File: config.mk
export PLATFORM = ihp-sg13g2
export DESIGN_NAME = reg_file_stack
export DESIGN_NICKNAME = d
export VERILOG_FILES = /design/src/rtl/reg_file_stack.sv
export SDC_FILE = /design/constraint.sdc
export NUM_CORES = 2
export LEC_CHECK = 0
export BUFFER_PORTS_ARGS = -buffer_cell sg13g2_buf_4
export CAP_MARGIN = 20
export CORE_ASPECT_RATIO = 0.8
export CORE_MARGIN = 20
export CORE_UTILIZATION = 45
export CTS_BUF_LIST = sg13g2_buf_2
export CTS_CLUSTER_SIZE = 6
export DETAILED_ROUTE_END_ITERATION = 10
export PLACE_DENSITY_LB_ADDON = 0.2
export SYNTH_ARGS = -nofsm -noshare
export SYNTH_HDL_FRONTEND = slang
export SYNTH_SLANG_ARGS = --single-unit
File: constraint.sdc
create_clock -name clk -period 1.72 [get_ports clk]
set_clock_uncertainty 0.05 [all_clocks]
set_input_delay 0.344 -clock clk [delete_from_list [all_inputs] [get_ports clk]]
set_output_delay 0.344 -clock clk [all_outputs]
set_load 0.01 [all_outputs]
File: src/rtl/reg_file_stack.sv
// Context-save stack for the register file: pushes a nine-register frame at the
// external stack pointer and continuously presents the frame just below it.
module reg_file_stack #(
    parameter int PC_WIDTH = 5,
    parameter int WIDTH    = 8
) (
    input  logic                clk,
    input  logic                rst_n,
    input  logic [PC_WIDTH-1:0] addr,
    input  logic                wren,
    input  logic [WIDTH-1:0]    reg1_data,
    input  logic [WIDTH-1:0]    reg2_data,
    input  logic [WIDTH-1:0]    reg3_data,
    input  logic [WIDTH-1:0]    reg4_data,
    input  logic [WIDTH-1:0]    reg5_data,
    input  logic [WIDTH-1:0]    reg6_data,
    input  logic [WIDTH-1:0]    reg7_data,
    input  logic [WIDTH-1:0]    reg8_data,
    input  logic [WIDTH-1:0]    reg9_data,
    output logic [WIDTH-1:0]    stack1_out,
    output logic [WIDTH-1:0]    stack2_out,
    output logic [WIDTH-1:0]    stack3_out,
    output logic [WIDTH-1:0]    stack4_out,
    output logic [WIDTH-1:0]    stack5_out,
    output logic [WIDTH-1:0]    stack6_out,
    output logic [WIDTH-1:0]    stack7_out,
    output logic [WIDTH-1:0]    stack8_out,
    output logic [WIDTH-1:0]    stack9_out
);

    localparam int DEPTH   = 2 ** PC_WIDTH;
    localparam int FRAME_W = 9 * WIDTH;

    logic [FRAME_W-1:0]  mem [DEPTH];
    logic [FRAME_W-1:0]  wr_frame;
    logic [FRAME_W-1:0]  rd_frame;
    logic [PC_WIDTH-1:0] addr_below;

    assign wr_frame = {reg1_data, reg2_data, reg3_data, reg4_data, reg5_data,
                       reg6_data, reg7_data, reg8_data, reg9_data};

    always_ff @(posedge clk or negedge rst_n) begin
        if (!rst_n) begin
            for (int i = 0; i < DEPTH; i++) begin
                mem[i] <= '0;
            end
        end else if (wren) begin
            mem[addr] <= wr_frame;
        end
    end

    // Top of stack is entry[addr-1]; an empty stack (addr==0) reads zero
    // rather than wrapping to the last entry.
    assign addr_below = addr - PC_WIDTH'(1);

    always_comb begin
        rd_frame = '0;
        if (addr != '0) begin
            rd_frame = mem[addr_below];
        end
    end

    assign {stack1_out, stack2_out, stack3_out, stack4_out, stack5_out,
            stack6_out, stack7_out, stack8_out, stack9_out} = rd_frame;

endmodule

File: ihp-sg13g2_excerpts/config.mk
# Excerpt of ihp-sg13g2/config.mk
# The design's config.mk overrides what is set with ?=.
export DONT_USE_CELLS += \
sg13g2_lgcp_1 \
sg13g2_sighold \
sg13g2_slgcp_1 \
sg13g2_dfrbp_2
export IO_PLACER_V ?= Metal2
export IO_PLACER_H ?= Metal3
export MIN_ROUTING_LAYER    ?= Metal2
export MAX_ROUTING_LAYER    ?= Metal5
File: ihp-sg13g2_excerpts/tech.lef
# Excerpt of ihp-sg13g2/lef/sg13g2_tech.lef
LAYER Metal1
  TYPE ROUTING ;
  DIRECTION HORIZONTAL ;
  PITCH 0.42 ;
  WIDTH 0.16 ;
END Metal1
LAYER Metal2
  TYPE ROUTING ;
  DIRECTION VERTICAL ;
  PITCH 0.48 ;
  WIDTH 0.20 ;
END Metal2
LAYER Metal3
  TYPE ROUTING ;
  DIRECTION HORIZONTAL ;
  PITCH 0.42 ;
  WIDTH 0.20 ;
END Metal3
LAYER Metal4
  TYPE ROUTING ;
  DIRECTION VERTICAL ;
  PITCH 0.48 ;
  WIDTH 0.20 ;
END Metal4
LAYER Metal5
  TYPE ROUTING ;
  DIRECTION HORIZONTAL ;
  PITCH 0.42 ;
  WIDTH 0.20 ;
END Metal5
# Excerpt of ihp-sg13g2/lef/sg13g2_stdcell.lef
SITE CoreSite
  CLASS CORE ;
  SIZE 0.48 BY 3.78 ;
END CoreSite
File: ihp-sg13g2_excerpts/setRC.tcl
# Excerpt of ihp-sg13g2/setRC.tcl
# Resistance in kohm and capacitance in pF, per um of wire. Final timing uses extracted values instead.
set_layer_rc -layer Metal2 -resistance 2.53519E-03 -capacitance 1.69121E-04
set_layer_rc -layer Metal3 -resistance 1.54329E-03 -capacitance 1.82832E-04
set_layer_rc -layer Metal4 -resistance 6.31424E-04 -capacitance 1.66454E-04
set_layer_rc -layer Metal5 -resistance 6.84051E-04 -capacitance 8.57431E-05
set_wire_rc -signal -resistance 2.07259E-03 -capacitance 1.73072E-04
set_wire_rc -clock -resistance 2.48603E-03 -capacitance 1.44812E-04
File: ihp-sg13g2_excerpts/cells.lib
/* Parts of the Liberty data used for synthesis and timing (excerpt, values as in the source).
   Cells: for some kinds of gate, the type with the most total area after synthesis. Some cells of
   the worst setup path after synthesis are included. Delay tables are given for some arcs of that
   path. Where several tables fit an arc's edges, the slowest sets its delay; tables that set no
   delay on this path are left out. Other cells, attributes and tables are omitted. */
/* ihp-sg13g2/lib/sg13g2_stdcell_typ_1p20V_25C.lib */
library (sg13g2_stdcell_typ_1p20V_25C) {
  delay_model : table_lookup;
  capacitive_load_unit (1,pf);
  leakage_power_unit : "1pW";
  time_unit : "1ns";
  voltage_unit : "1V";
  input_threshold_pct_fall : 50;
  input_threshold_pct_rise : 50;
  nom_temperature : 25;
  nom_voltage : 1.2;
  output_threshold_pct_fall : 50;
  output_threshold_pct_rise : 50;
  slew_lower_threshold_pct_fall : 20;
  slew_lower_threshold_pct_rise : 20;
  slew_upper_threshold_pct_fall : 80;
  slew_upper_threshold_pct_rise : 80;
  operating_conditions (sg13g2_stdcell_typ_1p20V_25C) {
    process : 1;
    temperature : 25;
    voltage : 1.2;
  }
  lu_table_template (TIMING_DELAY_7x7ds1) {
    variable_1 : input_net_transition;
    variable_2 : total_output_net_capacitance;
  }
  cell (sg13g2_a221oi_1) {
    area : 14.5152;
    cell_leakage_power : 157.856;
    pin (Y) {
      direction : "output";
      function : "!((A1*A2)+(B1*B2)+C1)";
    }
    pin (A1) {
      direction : "input";
      capacitance : 0.00296655;
      rise_capacitance : 0.00294125;
      fall_capacitance : 0.00299185;
    }
    pin (A2) {
      direction : "input";
      capacitance : 0.00300247;
      rise_capacitance : 0.00305076;
      fall_capacitance : 0.00295419;
    }
    pin (B1) {
      direction : "input";
      capacitance : 0.00292453;
      rise_capacitance : 0.00291621;
      fall_capacitance : 0.00293285;
    }
    pin (B2) {
      direction : "input";
      capacitance : 0.00302059;
      rise_capacitance : 0.00308525;
      fall_capacitance : 0.00295594;
    }
    pin (C1) {
      direction : "input";
      capacitance : 0.0028559;
      rise_capacitance : 0.00293337;
      fall_capacitance : 0.00277843;
    }
  }
  cell (sg13g2_a22oi_1) {
    area : 10.8486;
    pin (Y) {
      direction : "output";
      function : "!((A1*A2)+(B1*B2))";
      timing () {
        related_pin : "A2";
        timing_sense : negative_unate;
        timing_type : combinational;
        when : "(A1 * B1)";
        cell_fall (TIMING_DELAY_7x7ds1) {
          index_1 ("0.0186, 0.0966, 0.174, 0.3294, 0.6408, 1.263, 2.5074");
          index_2 ("0.001, 0.0234, 0.039, 0.0648, 0.108, 0.18, 0.3");
          values ( \
            "0.0483823, 0.143352, 0.207556, 0.313234, 0.489833, 0.783476, 1.27286", \
            "0.0785711, 0.180684, 0.24529, 0.35105, 0.527692, 0.821877, 1.31111", \
            "0.0991092, 0.213344, 0.280313, 0.387183, 0.563914, 0.857796, 1.34772", \
            "0.128457, 0.267354, 0.341973, 0.455268, 0.635353, 0.929886, 1.41931", \
            "0.169431, 0.35269, 0.443231, 0.572798, 0.768603, 1.07312, 1.56514", \
            "0.22376, 0.479604, 0.596449, 0.759849, 0.99071, 1.33081, 1.84813", \
            "0.296955, 0.653392, 0.818748, 1.03711, 1.3335, 1.7479, 2.33821" \
          );
        }
      }
    }
    pin (A1) {
      direction : "input";
      capacitance : 0.00310361;
      rise_capacitance : 0.00308057;
      fall_capacitance : 0.00312665;
    }
    pin (A2) {
      direction : "input";
      capacitance : 0.00309569;
      rise_capacitance : 0.00314706;
      fall_capacitance : 0.00304433;
    }
    pin (B1) {
      direction : "input";
      capacitance : 0.00303787;
      rise_capacitance : 0.00317505;
      fall_capacitance : 0.0029007;
    }
    pin (B2) {
      direction : "input";
      capacitance : 0.00301539;
      rise_capacitance : 0.00307879;
      fall_capacitance : 0.002952;
    }
  }
  cell (sg13g2_buf_8) {
    area : 23.5872;
    cell_leakage_power : 692.69;
    pin (X) {
      direction : "output";
      function : "A";
      timing () {
        related_pin : "A";
        timing_sense : positive_unate;
        timing_type : combinational;
        cell_rise (TIMING_DELAY_7x7ds1) {
          index_1 ("0.0186, 0.0966, 0.174, 0.3294, 0.6408, 1.263, 2.5074");
          index_2 ("0.001, 0.1872, 0.312, 0.5184, 0.864, 1.44, 2.4");
          values ( \
            "0.0558704, 0.128711, 0.172578, 0.244419, 0.365035, 0.565099, 0.898737", \
            "0.0936785, 0.167695, 0.211413, 0.283443, 0.403843, 0.604508, 0.938082", \
            "0.118276, 0.194256, 0.23788, 0.309986, 0.430223, 0.630608, 0.964049", \
            "0.153844, 0.234287, 0.277558, 0.348997, 0.468887, 0.668695, 1.00243", \
            "0.202884, 0.292883, 0.335451, 0.406911, 0.526009, 0.725633, 1.05896", \
            "0.269509, 0.377137, 0.419155, 0.489546, 0.608051, 0.806617, 1.13888", \
            "0.359444, 0.487487, 0.536873, 0.606497, 0.725066, 0.923544, 1.25452" \
          );
        }
      }
    }
    pin (A) {
      direction : "input";
      capacitance : 0.00856578;
      rise_capacitance : 0.00870885;
      fall_capacitance : 0.00842272;
    }
  }
  cell (sg13g2_dfrbpq_1) {
    area : 48.9888;
    cell_leakage_power : 510.516;
    pin (Q) {
      direction : "output";
      function : "IQ";
    }
    pin (CLK) {
      direction : "input";
      capacitance : 0.00276968;
      rise_capacitance : 0.00296935;
      fall_capacitance : 0.00253673;
    }
    pin (D) {
      direction : "input";
      capacitance : 0.00141962;
      rise_capacitance : 0.00140953;
      fall_capacitance : 0.00142972;
    }
    pin (RESET_B) {
      direction : "input";
      capacitance : 0.00508666;
      rise_capacitance : 0.00509659;
      fall_capacitance : 0.00507838;
    }
    ff (IQ,IQN) {
      clear : "RESET_B'";
      clocked_on : "CLK";
      next_state : "D";
    }
  }
  cell (sg13g2_mux2_1) {
    area : 18.144;
    cell_leakage_power : 246.339;
    pin (X) {
      direction : "output";
      function : "(!S*A0)+(S*A1)";
    }
    pin (A0) {
      direction : "input";
      capacitance : 0.00278055;
      rise_capacitance : 0.00282301;
      fall_capacitance : 0.00273808;
    }
    pin (A1) {
      direction : "input";
      capacitance : 0.00288461;
      rise_capacitance : 0.0029269;
      fall_capacitance : 0.00284232;
    }
    pin (S) {
      direction : "input";
      capacitance : 0.00505031;
      rise_capacitance : 0.00509659;
      fall_capacitance : 0.00500403;
    }
  }
}
# Word level (Yosys, flattened, before mapping)
# Index checks and enable logic that the tools add are counted.
# word_totals
reg_bits	2304
input_bits	80
out_inout_bits	72
elab_cells	47
# classes
add_sub_neg	1
n_lt_le_gt_ge	3
muxes	7
bitwise_logic	2
reduce_logical	2
# op_table
cell	count
2304-bit bitwise mux	1
72-bit binary-select mux with 5-bit select	1
72-bit demux with 5-bit select	1
72-bit two-way mux	4
6-bit greater-or-equal comparator, second input constant	2
5-bit NOT with 6-bit output	2
6-bit by 1-bit less-than comparator with 1-bit output, second input constant	1
5-bit nonzero test	1
5-bit by 1-bit subtractor with 5-bit output, second input constant	1
1-bit logical AND	1

# Logic depth before layout (Yosys ltp)
# logic_depth
ltp_word	6
mapped_depth	11
ltp_nobuf	6

# Worst setup path before layout
# No wires, ideal clock.
# synth_path
kind	input to output
from	input port addr[1]
to	output port stack3_out[4]
t_arrival_ns	1.279
required_time_ns	1.326
path_slack_ns	0.047
path_stages	9
n_path_buf	4
path_cell_list	buf_16 nor2b_1 buf_4 buf_16 buf_8 a22oi_1 a21o_1 a21o_1 a221oi_1
# synth_via
elab_chain_cells	6
word_cells_on_any_way	7
cone_classes	1 x add/sub; 4 x mux; 1 x bitwise; 1 x reduce/logical
# synth_lines
element	line_no	text
start, declared	9	input logic [PC_WIDTH-1:0] addr,
5-bit by 1-bit subtractor with 5-bit output	54	assign addr_below = addr - PC_WIDTH'(1);
5-bit NOT with 6-bit output (implied by the code)	59	rd_frame = mem[addr_below];
72-bit binary-select mux with 5-bit select	59	
72-bit two-way mux (implied by the code) (2 in a row)	59	
72-bit two-way mux (*)	58	if (addr != '0) begin
end, declared	22	output logic [WIDTH-1:0] stack3_out,
# Every way passes the cells marked *; elsewhere a longest branch is shown, timed or not. The select of a mux whose other input is x is not followed.

# Final worst setup path
# layout_path
from	register mem[1600] in the netlist's numbering
to	output port stack7_out[0]
# layout_via
elab_chain_cells	4
# layout_lines
element	line_no	text
start, declared	34	logic [FRAME_W-1:0] mem [DEPTH];
start signal, assigned by index	48	mem[addr] <= wr_frame;
72-bit binary-select mux with 5-bit select	59	
72-bit two-way mux (implied by the code) (2 in a row)	59	
72-bit two-way mux	58	
end, declared	26	output logic [WIDTH-1:0] stack7_out,
# No other way between the ends. The select of a mux whose other input is x is not followed.

# Cells and area after synthesis, for the excerpt's cell types
# synth_cells_by_type
lib_cell	count	total_area_um2
dfrbpq_1	2289	112135.4
mux2_1	2578	46775.2
buf_8	329	7760.2
a221oi_1	247	3585.3
a22oi_1	184	1996.1
types not in the excerpt (29)	1953	27295.8
all cells	7580	199548.0

# Cell delays on the worst setup path before layout
# No wires, ideal clock.
# synth_launch
kind	input to output
port_arrival_ns	0.3440
# synth_path_arcs
lib_cell	arc	edges	in_slew_ns	load_cap_pF	cell_delay_ns
buf_16	A->X	rise->rise	0.0000	0.0569	0.0580
nor2b_1	B_N->Y	rise->rise	0.0272	0.0039	0.0924
buf_4	A->X	rise->rise	0.0521	0.0435	0.1237
buf_16	A->X	rise->rise	0.0603	0.0614	0.0882
buf_8	A->X	rise->rise	0.0309	0.0426	0.0781
a22oi_1	A2->Y	rise->fall	0.0350	0.0028	0.0623
a21o_1	A2->X	fall->fall	0.0550	0.0028	0.1202
a21o_1	A2->X	fall->fall	0.0275	0.0030	0.1097
a221oi_1	A2->Y	fall->rise	0.0276	0.0100	0.2024
# synth_capture
t_arrival_ns	1.2791
required_time_ns	1.3260
path_slack_ns	0.0469

==> flow_summary.toml <==
[global_route]
grt_pass1_vias = 79700
grt_use_total = 0.124
grt-ovfl-total = 0
grt_max_degree = 17
grt_pass1_wl_mm = 704
grt_antenna_before_repair = 5

[worst_setup_path]
cp_slowest_cell = "a221oi_1"
startpoint_type = "flop"
path_class = "flop to output pin"
path_cells = "nand2b_1, a221oi_1, o21ai_1, o21ai_1, o21ai_1, a221oi_1, buf_4, buf_8"
path_delay_family = "compound AO/OA/AOI/OAI gates"
crit_required_ps = 1330
cp.depth = 8
crit_top_cell = "o21ai_1"
cpPeakStageDelay_ps = 230
cp-end-kind = "output pin"
worst-path-buf-inv = 2
crit_fanout = 2
crit_arrival_ps = 2300
reg2reg_depth = 2

[yosys]
yosysWarnings = 1
ys_seq_elements = 2289
yosysSeqAreaShare = 0.562
synth_area_per_cell_um2 = 26.3
syn_area_mm2 = 0.200
synth_fp_nets = 7660
synthCells = 7580
synth_cell_type_count = 34

[routing]
via_per_inst = 7.03
wl_per_cell_um = 48.1
dr.pass1.iters = 8
finalWirelength_mm = 498
drc = 0
drtAntennaViolNets = 0
drtIter0Drc = 3952
num_vias = 72800

[run_status]
status = "complete, but fails checks"
violations = "fanout limit, setup timing"

[timing]
min_period_over_period = 1.57
rsz0062_at_grt = "true"
fin_setup_tns_ps = -50080
maxSlewHeadroom = 0.870
drv_fanout = 8
setup_slack_ps = -976
finalHoldViolations = 0
setup_viol = 73
max_freq_ghz = 0.371
timing.final.max_slew_violations = 0
tightest_slew_ps = 326
timing.final.crit_period_ps = 2700
holdWs_ps = 233

[placed_design]
portBuffers = 151
gp_congestion = 0.480
post-place-ws_ps = -1130
dp_cells = 9045
hpwlAfterDp_mm = 366
place_area_mm2 = 0.219

[power]
clockPowerShare = 0.183
p_leak_nw = 14800
ir_drop_v = 0.0201
combPwrFrac = 0.131
p_switching_mw = 24.5
seqPwrFrac = 0.686
pwr_density_cell_mw_per_mm2 = 555
p_int_mw = 105
p_total_mw = 129
switching_share = 0.190

[cells_and_area]
drive_gt1_frac = 0.229
largest_register_ffs = 2289
final_cells = 10400
regMostFlops = "mem"
fin_util = 0.530
area_growth_pct = 16.5
fin_area_mm2 = 0.232
antennaDiodeCount = 0
nets = 10100
largest_registers = "mem (2289)"
num-fill-cells = 22300

[clocking]
clock-sinks = 2289
clkLatencyLatePin_ps = 960
cts-root-buf = "buf_2"
ctsHtreeMaxLevel = 7
cts_made_buffers = 660
clk_pin_slew_worst_paths_ps = 60
cts_buffer_depth = 4
cts_tree = "built"

[die]
die_w_um = 785
die_h_um = 636
rows = 156
start_util = 0.455
core_area_mm2 = 0.439
num_io_pins = 152
tapcell.inserted = 0
dieArea_mm2 = 0.499

[worst_hold_path]
whs_path_depth = 9
worstHoldPathType = "input port to flop"

[flow_run]
drv_cap = 0
==> kinds of logic after synthesis <==
logic type,synth area share
DFF,0.562
and+or+nand+nor,0.0184
muxes,0.293
xor gates and xnor gates,0.000291
AOI/OAI and AO/OA,0.0537
buffers and inverters,0.0727
==> final cells by class <==
type                            count  area [µm²]  area share
Timing Repair Buffer             2658       38000       0.164
Inverter                           91         533     0.00229
Clock buffer                      777        7050      0.0303
Sequential cell                  2289      112000       0.483
Multi-Input combinational cell   4295       73200       0.315
Clock inverter                    242        1360     0.00586
==> worst reg2reg max path, stage by stage, from the launching register on <==
cell	delay, ps
dfrbpq_1	200
mux2_1	110
dlygate4sd3_1	370
==> power by group through the flow <==
stage	combinational [mW]	clock, mW	sequential (mW)
6_report	17.0	23.6	88.6
5_1_grt	18.2	25.6	89.1
4_1_cts	16.8	23.1	88.4
3_5_place_dp	16.0	0	89.5
3_3_place_gp	15.8	0	89.3
2_1_floorplan	11.1	0	88.2
==> layout by cell type (no fill, tap or decap), types with 191 or more instances in the layout <==
| cell | instances |
|---|---|
| buf_1 | 1101 |
| mux4_1 | 307 |
| dlygate4sd3_1 | 191 |
| mux2_1 | 2577 |
| buf_4 | 321 |
| inv_1 | 297 |
| o21ai_1 | 331 |
| buf_2 | 1171 |
| buf_8 | 497 |
| dfrbpq_1 | 2198 |
| a221oi_1 | 247 |
==> timing repair <==
item | CTS | global route
endpoints found under the setup margin | 72 | 72
pin swaps | 159 | 94
gates resized for setup | 118 | 91
hold endpoints to repair | 2447 | 291
setup buffers | 93 | 16
hold buffers | 171 | 21
==> cell usage after synthesis <==
library cell,number,area [µm²]
mux2_1,2578,46800
dfrbpq_1,2289,112000
o21ai_1,331,3000
buf_8,329,7760
mux4_1,307,11700
buf_1,301,2180
a221oi_1,247,3590
a22oi_1,184,2000
buf_4,165,2400
a21oi_1,146,1320
nand2_1,132,958
nor2_1,97,704
buf_2,92,835
nand2b_1,87,789
inv_1,86,468
a21o_1,62,787
nor3_1,33,299
nor2_2,24,261
nand3_1,20,181
buf_16,18,816
and2_1,11,99.8
or2_1,11,99.8
nand2_2,7,76.2
nor3_2,5,81.6
xnor2_1,4,58.1
inv_4,3,32.7
inv_2,2,14.5
nor2b_1,2,18.1
nor4_2,2,43.5
a21oi_2,1,14.5
nand2b_2,1,14.5
nand3b_1,1,12.7
nor2b_2,1,12.7
or3_1,1,12.7
==> worst paths after layout <==
kind                                       start                    end  slack, ps
setup / recovery           mem[1600]$_DFFE_PN0P_          stack7_out[0]       -980
hold / removal                           addr[3]  mem[1906]$_DFFE_PN0P_        230
setup reg to reg            mem[137]$_DFFE_PN0P_   mem[137]$_DFFE_PN0P_        880
hold reg to reg            mem[1451]$_DFFE_PN0P_  mem[1451]$_DFFE_PN0P_        250
max in group asynchronous                  rst_n    mem[22]$_DFFE_PN0P_        220
min in group asynchronous                  rst_n   mem[603]$_DFFE_PN0P_        570
==> per-layer routing <==
metal / global-route usage / vias to the layer above / routed length [µm]
Metal1: - / 35100 / -
Metal2: 0.273 / 36400 / 242000
Metal3: 0.224 / 1319 / 244000
Metal4: 0.000866 / 34 / 10600
Metal5: 0.000377 / - / 804
No activity file was read; power rests on OpenSTA's default activity.
